===== src/rtl/cdec_dp_w.sv =====
// cdec_dp_w: parametrised CDEC data path.
// Registers PC/R/RDR/FLG/IPORT/MAR/WDR/T/I/OPORT/G0..G(NGPR-1), an XBUS source mux,
// a 16-op ALU with S/Z/C/V flags, and a handshaked memory port with wait-state timeout.
module cdec_dp_w #(
    parameter int WIDTH  = 8,
    parameter int NGPR   = 3,
    parameter int MEM_TO = 15
) (
    input  logic             clock,
    input  logic             reset,
    input  logic [WIDTH-1:0] io_in,
    output logic [WIDTH-1:0] io_out,
    output logic [WIDTH-1:0] adrs,
    input  logic [WIDTH-1:0] data_in,
    output logic [WIDTH-1:0] data_out,
    output logic             mem_rd,
    output logic             mem_wr,
    input  logic             mem_ack,
    input  logic [4:0]       xsrc,
    input  logic [4:0]       xdst,
    input  logic [3:0]       aluop,
    input  logic             rwr,
    input  logic             fwr,
    input  logic [1:0]       mmrw,
    output logic [WIDTH-1:0] I,
    output logic [3:0]       SZCV,
    output logic             busy,
    input  logic [7:0]       resad,
    output logic [WIDTH-1:0] resdt
);

    localparam int MSB = WIDTH - 1;

    typedef enum logic [1:0] {ST_IDLE, ST_RD, ST_WR} state_t;

    state_t           r_state;
    state_t           w_state_nxt;
    logic [7:0]       r_waitcnt;

    logic [WIDTH-1:0] r_pc, r_r, r_rdr, r_flg, r_iport, r_mar, r_wdr, r_t, r_i, r_oport;
    logic [WIDTH-1:0] r_g [NGPR];

    logic [WIDTH-1:0] w_xbus;
    logic [WIDTH:0]   w_ext;
    logic [WIDTH-1:0] w_alu;
    logic             w_c, w_v, w_s, w_z, w_cin;
    logic [WIDTH-1:0] w_flg_nxt;
    logic             w_wen, w_timeout, w_rd_done;

    // Writes from the control unit only land while no memory access is in flight.
    assign w_wen    = (r_state == ST_IDLE);
    assign busy     = (r_state != ST_IDLE);
    assign io_out   = r_oport;
    assign adrs     = r_mar;
    assign data_out = r_wdr;
    assign I        = r_i;
    assign SZCV     = r_flg[3:0];
    assign w_cin    = r_flg[1];

    // XBUS source mux; unassigned codes and missing general registers read all-ones.
    always_comb begin
        w_xbus = '1;
        case (xsrc)
            5'd0:    w_xbus = r_pc;
            5'd1:    w_xbus = r_r;
            5'd2:    w_xbus = r_rdr;
            5'd3:    w_xbus = r_flg;
            5'd4:    w_xbus = r_iport;
            default: w_xbus = '1;
        endcase
        for (int k = 0; k < NGPR; k++) begin
            if (xsrc == 5'(8 + k)) w_xbus = r_g[k];
        end
    end

    // ALU: x is XBUS, y is T, carry-in is FLG.C; C is carry for adds, borrow for subtracts.
    always_comb begin
        w_ext = '0;
        w_alu = '0;
        w_c   = 1'b0;
        w_v   = 1'b0;
        case (aluop)
            4'h0, 4'h1: begin
                w_ext = {1'b0, w_xbus} + {1'b0, r_t} + {{WIDTH{1'b0}}, (aluop[0] & w_cin)};
                w_alu = w_ext[MSB:0];
                w_c   = w_ext[WIDTH];
                w_v   = (w_xbus[MSB] == r_t[MSB]) && (w_alu[MSB] != w_xbus[MSB]);
            end
            4'h2, 4'h3: begin
                w_ext = {1'b0, w_xbus} - {1'b0, r_t} - {{WIDTH{1'b0}}, (aluop[0] & w_cin)};
                w_alu = w_ext[MSB:0];
                w_c   = w_ext[WIDTH];
                w_v   = (w_xbus[MSB] != r_t[MSB]) && (w_alu[MSB] != w_xbus[MSB]);
            end
            4'h4: w_alu = w_xbus & r_t;
            4'h5: w_alu = w_xbus | r_t;
            4'h6: w_alu = w_xbus ^ r_t;
            4'h7: w_alu = ~w_xbus;
            4'h8: begin
                w_alu = {w_xbus[MSB-1:0], 1'b0};
                w_c   = w_xbus[MSB];
            end
            4'h9: begin
                w_alu = {1'b0, w_xbus[MSB:1]};
                w_c   = w_xbus[0];
            end
            4'hA: begin
                w_alu = {w_xbus[MSB-1:0], w_cin};
                w_c   = w_xbus[MSB];
            end
            4'hB: begin
                w_alu = {w_cin, w_xbus[MSB:1]};
                w_c   = w_xbus[0];
            end
            4'hC: begin
                w_ext = {1'b0, w_xbus} + {{WIDTH{1'b0}}, 1'b1};
                w_alu = w_ext[MSB:0];
                w_c   = w_ext[WIDTH];
                w_v   = !w_xbus[MSB] && w_alu[MSB];
            end
            4'hD: begin
                w_ext = {1'b0, w_xbus} - {{WIDTH{1'b0}}, 1'b1};
                w_alu = w_ext[MSB:0];
                w_c   = w_ext[WIDTH];
                w_v   = w_xbus[MSB] && !w_alu[MSB];
            end
            4'hE: w_alu = w_xbus;
            4'hF: w_alu = r_t;
        endcase
    end

    assign w_s = w_alu[MSB];
    assign w_z = (w_alu == '0);

    // Memory handshake FSM: next state, request levels and completion/timeout strobes.
    always_comb begin
        w_state_nxt = r_state;
        mem_rd      = 1'b0;
        mem_wr      = 1'b0;
        w_rd_done   = 1'b0;
        w_timeout   = 1'b0;
        case (r_state)
            ST_IDLE: begin
                if (mmrw == 2'b10)      w_state_nxt = ST_RD;
                else if (mmrw == 2'b01) w_state_nxt = ST_WR;
            end
            ST_RD: begin
                mem_rd = 1'b1;
                if (mem_ack) begin
                    w_rd_done   = 1'b1;
                    w_state_nxt = ST_IDLE;
                end else if (r_waitcnt == 8'(MEM_TO)) begin
                    w_timeout   = 1'b1;
                    w_state_nxt = ST_IDLE;
                end
            end
            ST_WR: begin
                mem_wr = 1'b1;
                if (mem_ack) begin
                    w_state_nxt = ST_IDLE;
                end else if (r_waitcnt == 8'(MEM_TO)) begin
                    w_timeout   = 1'b1;
                    w_state_nxt = ST_IDLE;
                end
            end
            default: w_state_nxt = ST_IDLE;
        endcase
    end

    // FSM state and wait counter; the counter reads 1 in the first RD/WR cycle.
    always_ff @(posedge clock) begin
        if (reset) begin
            r_state   <= ST_IDLE;
            r_waitcnt <= '0;
        end else begin
            r_state   <= w_state_nxt;
            r_waitcnt <= (w_state_nxt == ST_IDLE) ? 8'd0 : r_waitcnt + 8'd1;
        end
    end

    // FLG next value: fwr beats an XBUS load on bits 3:0, a timeout sets ERR.
    always_comb begin
        w_flg_nxt = r_flg;
        if (w_wen && xdst == 5'd6) begin
            w_flg_nxt        = '0;
            w_flg_nxt[3:0]   = w_xbus[3:0];
            w_flg_nxt[MSB]   = w_xbus[MSB];
        end
        if (w_wen && fwr) w_flg_nxt[3:0] = {w_s, w_z, w_c, w_v};
        if (w_timeout)    w_flg_nxt[MSB] = 1'b1;
    end

    // Architectural registers: XBUS destinations, R from the ALU, RDR from memory.
    always_ff @(posedge clock) begin
        if (reset) begin
            r_pc    <= '0;
            r_r     <= '0;
            r_rdr   <= '0;
            r_flg   <= '0;
            r_iport <= '0;
            r_mar   <= '0;
            r_wdr   <= '0;
            r_t     <= '0;
            r_i     <= '0;
            r_oport <= '0;
            for (int k = 0; k < NGPR; k++) r_g[k] <= '0;
        end else begin
            r_iport <= io_in;
            r_flg   <= w_flg_nxt;
            if (w_rd_done) r_rdr <= data_in;
            if (w_wen) begin
                case (xdst)
                    5'd0:    r_pc    <= w_xbus;
                    5'd1:    r_mar   <= w_xbus;
                    5'd2:    r_wdr   <= w_xbus;
                    5'd3:    r_t     <= w_xbus;
                    5'd4:    r_i     <= w_xbus;
                    5'd5:    r_oport <= w_xbus;
                    default: begin end
                endcase
                for (int k = 0; k < NGPR; k++) begin
                    if (xdst == 5'(8 + k)) r_g[k] <= w_xbus;
                end
                if (rwr) r_r <= w_alu;
            end
        end
    end

    // Debug monitor read mux; G0..G2 also appear at their legacy 08..0A addresses.
    always_comb begin
        resdt = '0;
        case (resad)
            8'h00:   resdt = r_pc;
            8'h01:   resdt = r_i;
            8'h02:   resdt = r_t;
            8'h03:   resdt = r_r;
            8'h04:   resdt = r_mar;
            8'h05:   resdt = data_in;
            8'h06:   resdt = r_rdr;
            8'h07:   resdt = r_wdr;
            8'h0D:   resdt = r_flg;
            8'h0E:   resdt = w_xbus;
            8'h0F:   resdt = r_iport;
            default: resdt = '0;
        endcase
        for (int k = 0; k < NGPR; k++) begin
            if (k < 3 && resad == 8'(8 + k)) resdt = r_g[k];
            if (resad == 8'(16 + k))         resdt = r_g[k];
        end
    end

endmodule


===== config.mk =====
export PLATFORM = ihp-sg13g2
export DESIGN_NAME = cdec_dp_w
export DESIGN_NICKNAME = d
export VERILOG_FILES = /design/src/rtl/cdec_dp_w.sv
export SDC_FILE = /design/constraint.sdc
export NUM_CORES = 1
export LEC_CHECK = 0
export ABC_AREA = 1
export BUFFER_PORTS_ARGS = -buffer_cell sg13g2_buf_2
export CORE_UTILIZATION = 55
export DETAILED_ROUTE_END_ITERATION = 8
export PLACE_DENSITY = 0.77
export SYNTH_ARGS = -nofsm -noshare
export SYNTH_HDL_FRONTEND = slang
export SYNTH_SLANG_ARGS = --single-unit

===== constraint.sdc =====
create_clock -name clock -period 3 [get_ports clock]
set_input_delay 0.45 -clock clock [delete_from_list [all_inputs] [get_ports clock]]
set_output_delay 0.45 -clock clock [all_outputs]
set_load 0.02 [all_outputs]

==> impl_metrics.env <==
export IMPL_die_area_um2=37000
export IMPL_worstMarginPinSlew_ps=628
export IMPL_routabilityCongestion=0.600
export IMPL_num_nets_final=1323
export IMPL_clock_sinks=111
export IMPL_slowest_stage="nand3_1"
export IMPL_violations="fanout limit"
export IMPL_p_leak_nw=597
export IMPL_finalPower_mw=3.71
export IMPL_grt_start_max_net_pins=17
export IMPL_fin_tns_setup_ps=0
export IMPL_yosys_top_cells_area="dfrbpq_1 (40%), nand2_1 (8.6%), a21oi_1 (7.5%)"
export IMPL_synth_area_leader_cell="dfrbpq_1"
export IMPL_status="finished, violations left"
export IMPL_synth_area_um2=13600
export IMPL_cpPeakStageDelay_ps=200
export IMPL_portBuffers=91
export IMPL_grt_first_pass_wirelength_um=53900
export IMPL_cts_max_path_buffers=2
export IMPL_grt_usage_pct=13.0
export IMPL_worst_setup_path_type="in2reg"
export IMPL_ys_flop_type="dfrbpq_1"
export IMPL_holdBufCountCts=0
export IMPL_fanout_violations=1
export IMPL_synth_cell_types=34
export IMPL_routed_via_density=6.39
export IMPL_clock_root_buffer="buf_8"
export IMPL_finalMaxSlewViolations=0
export IMPL_setup_ws_ps=387
export IMPL_fin_area_um2=15900
export IMPL_synthCells=1061
export IMPL_placed_area_um2=15100
export IMPL_crit_path_max_fanout=8
export IMPL_rsz0062_at_grt="no"
export IMPL_setup_violations=0
export IMPL_synth_seq_cells=111
export IMPL_irDropWorstVdd_v=0.00397
export IMPL_dpl_cell_count=1259
export IMPL_ctsResizeCount=0
export IMPL_drt_iter0_drc=684
export IMPL_max_freq_ghz=0.383
export IMPL_maxCapViolations=0
export IMPL_critPathRequiredTime_ps=3180
export IMPL_antenna_found_initial=0
export IMPL_rows=41
export IMPL_stdcell_count=1277
export IMPL_top_register="r_g"
export IMPL_synth_seq_area_share_pct=40.0
export IMPL_synth_top_cell_area_share_pct=40.0
export IMPL_boundaryPins=92
export IMPL_die_w_um=192
export IMPL_fillCellCount=1305
export IMPL_syn_to_final_growth_pct=16.8
export IMPL_clkTransAtPathRegs_ps=30
export IMPL_fin_hold_ws_ps=276
export IMPL_first_pass_iters=6
export IMPL_start_kind="input port"
export IMPL_finalHoldViolCount=0
export IMPL_hold_path_class="reg2reg"
export IMPL_pre_cts_ws_ps=182
export IMPL_seq_area_um2=5440
export IMPL_worstPathArrival_ps=2790
export IMPL_worst_clock_skew_ps=7.11
export IMPL_die_y_um=192
export IMPL_finalCriticalPeriod_ps=2610
export IMPL_drc_errors=0
export IMPL_endpoint_kind="register"
export IMPL_power_density_nw_per_um2=234
export IMPL_fin_util_pct=65.3
export IMPL_grt_pass1_vias=7660
export IMPL_synth_area_per_cell_um2=12.8
export IMPL_core_um2=24300
export IMPL_ff2ff_setup_slack_ps=590
export IMPL_start_util_pct=55.9
export IMPL_avgRoutedWirePerCell_um=28.3
export IMPL_wirelength_um=36100
export IMPL_grt_overflow=0
export IMPL_multi_input_area_um2=7000
export IMPL_cts_tree="built"
export IMPL_n_antenna_cell=0
export IMPL_cts_setup_buffers=0
export IMPL_max_slew_margin_rel_pct=74.9
export IMPL_crit_chain="buf_2 -> nor2_2 -> nand2_2 -> nor2_2 -> nand2_2 -> nand2_2 -> nor2_2 -> nand2_2 -> nand2_2 -> nand2_2 -> buf_1 -> nand2_2 -> nor2_2 -> inv_2 -> nor2_2 -> nand3_1 -> o21ai_1 -> a21oi_1 -> nor4_1 -> nand3_1 -> nor2_1 -> nand2_2 -> a21oi_2"
export IMPL_dp_hpwl_um=29300
export IMPL_largest_reg_flops=24
export IMPL_synth_warnings=1
export IMPL_cts_made_buffers=17
export IMPL_vias=8155
export IMPL_ant_nets=0
export IMPL_nWellTaps=0
export IMPL_clk_latency_ps=300
export IMPL_crit_top_cell="nand2_2"
export IMPL_post_route_cells_drive_above_1_share_pct=12.9
export IMPL_ctsHtreeMaxLevel=4
export IMPL_period_share_pct=87.1
-- synth_stat cells (7+ instances only) --
master and instances:
nand2_2 29, a221oi_1 18, o21ai_1 113, mux2_1 8, a21oi_1 113, nand2b_1 14
nand2_1 162, inv_1 115, nor2b_1 27, dfrbpq_1 111, nand3_1 60, nor3_1 39
nor2_1 94, buf_2 7, a22oi_1 40, nor2_2 13, nand4_1 17, buf_1 42
-- cell type report --
cell class / instances / area share [%]
repair buffers: 142 / 7.53
flip-flops and latches: 111 / 34.2
multi-input cells: 772 / 44.1
tie cells: 111 / 5.07
clock buffers: 17 / 4.72
inverters: 123 / 4.37
clock inverters: 1 / 0.0343
-- worst max-delay path: cells and delay by family --
kind | cells | cell delay [ps]
simple gates | 17 | 1770
buf+inv | 3 | 280
compound gates | 3 | 280
-- logic make-up (layout without fill, tap and decap cells) --
family / Yosys count / in the layout / synth area share (%)
and+or+nand+nor: 469 / 469 / 29.0
xor gates and xnor gates: 8 / 8 / 0.853
AOI/OAI and AO/OA: 287 / 287 / 20.5
DFF: 111 / 111 / 40.0
muxes: 8 / 8 / 1.07
other: 1 / 111 / 0.0533
buffers and inverters: 177 / 283 / 8.55
-- cell usage in the layout, fill, tap and decap left out, drive strengths merged, types with 4 or more instances in the layout --
| cell type | netlist | routed |
|---|---|---|
| tiehi | 1 | 111 |
| nand4 | 17 | 17 |
| inv | 123 | 124 |
| nor3 | 42 | 42 |
| a22oi | 40 | 40 |
| mux2 | 8 | 8 |
| nand3 | 60 | 60 |
| a221oi | 18 | 18 |
| buf | 54 | 159 |
| nand2 | 191 | 191 |
| nor2 | 107 | 107 |
| dfrbpq | 111 | 111 |
| nand2b | 17 | 17 |
| a21oi | 114 | 114 |
| o21ai | 113 | 113 |
| xnor2 | 4 | 4 |
| nor2b | 27 | 27 |
| xor2 | 4 | 4 |
-- report_power, final --
group | internal (mW) | switching, mW
logic | 0.121 | 0.270
registers | 2.06 | 0.0392
clock network | 0.800 | 0.416
total | 2.99 | 0.725
-- metal layers --
layer,global-route usage (%),vias to the layer above,part of all wire (%),wire (um)
Metal1,-,3990,-,-
Metal3,22.5,427,47,17100
Metal2,29.3,3699,44,15800
Metal4,0.747,39,7.5,2720
Metal5,0.231,-,1.1,404
-- path summary, 6_finish.rpt --
path	start	endpoint	depth (start not counted)
min	r_waitcnt[0]$_SDFF_PP0_	r_waitcnt[0]$_SDFF_PP0_	1
min reg2reg	r_waitcnt[0]$_SDFF_PP0_	r_waitcnt[0]$_SDFF_PP0_	1
max	xsrc[3]	r_flg[2]$_SDFFE_PP0P_	23
max reg2reg	r_flg[0]$_SDFFE_PP0P_	r_flg[2]$_SDFFE_PP0P_	19
(Power assumes the default switching activity.)
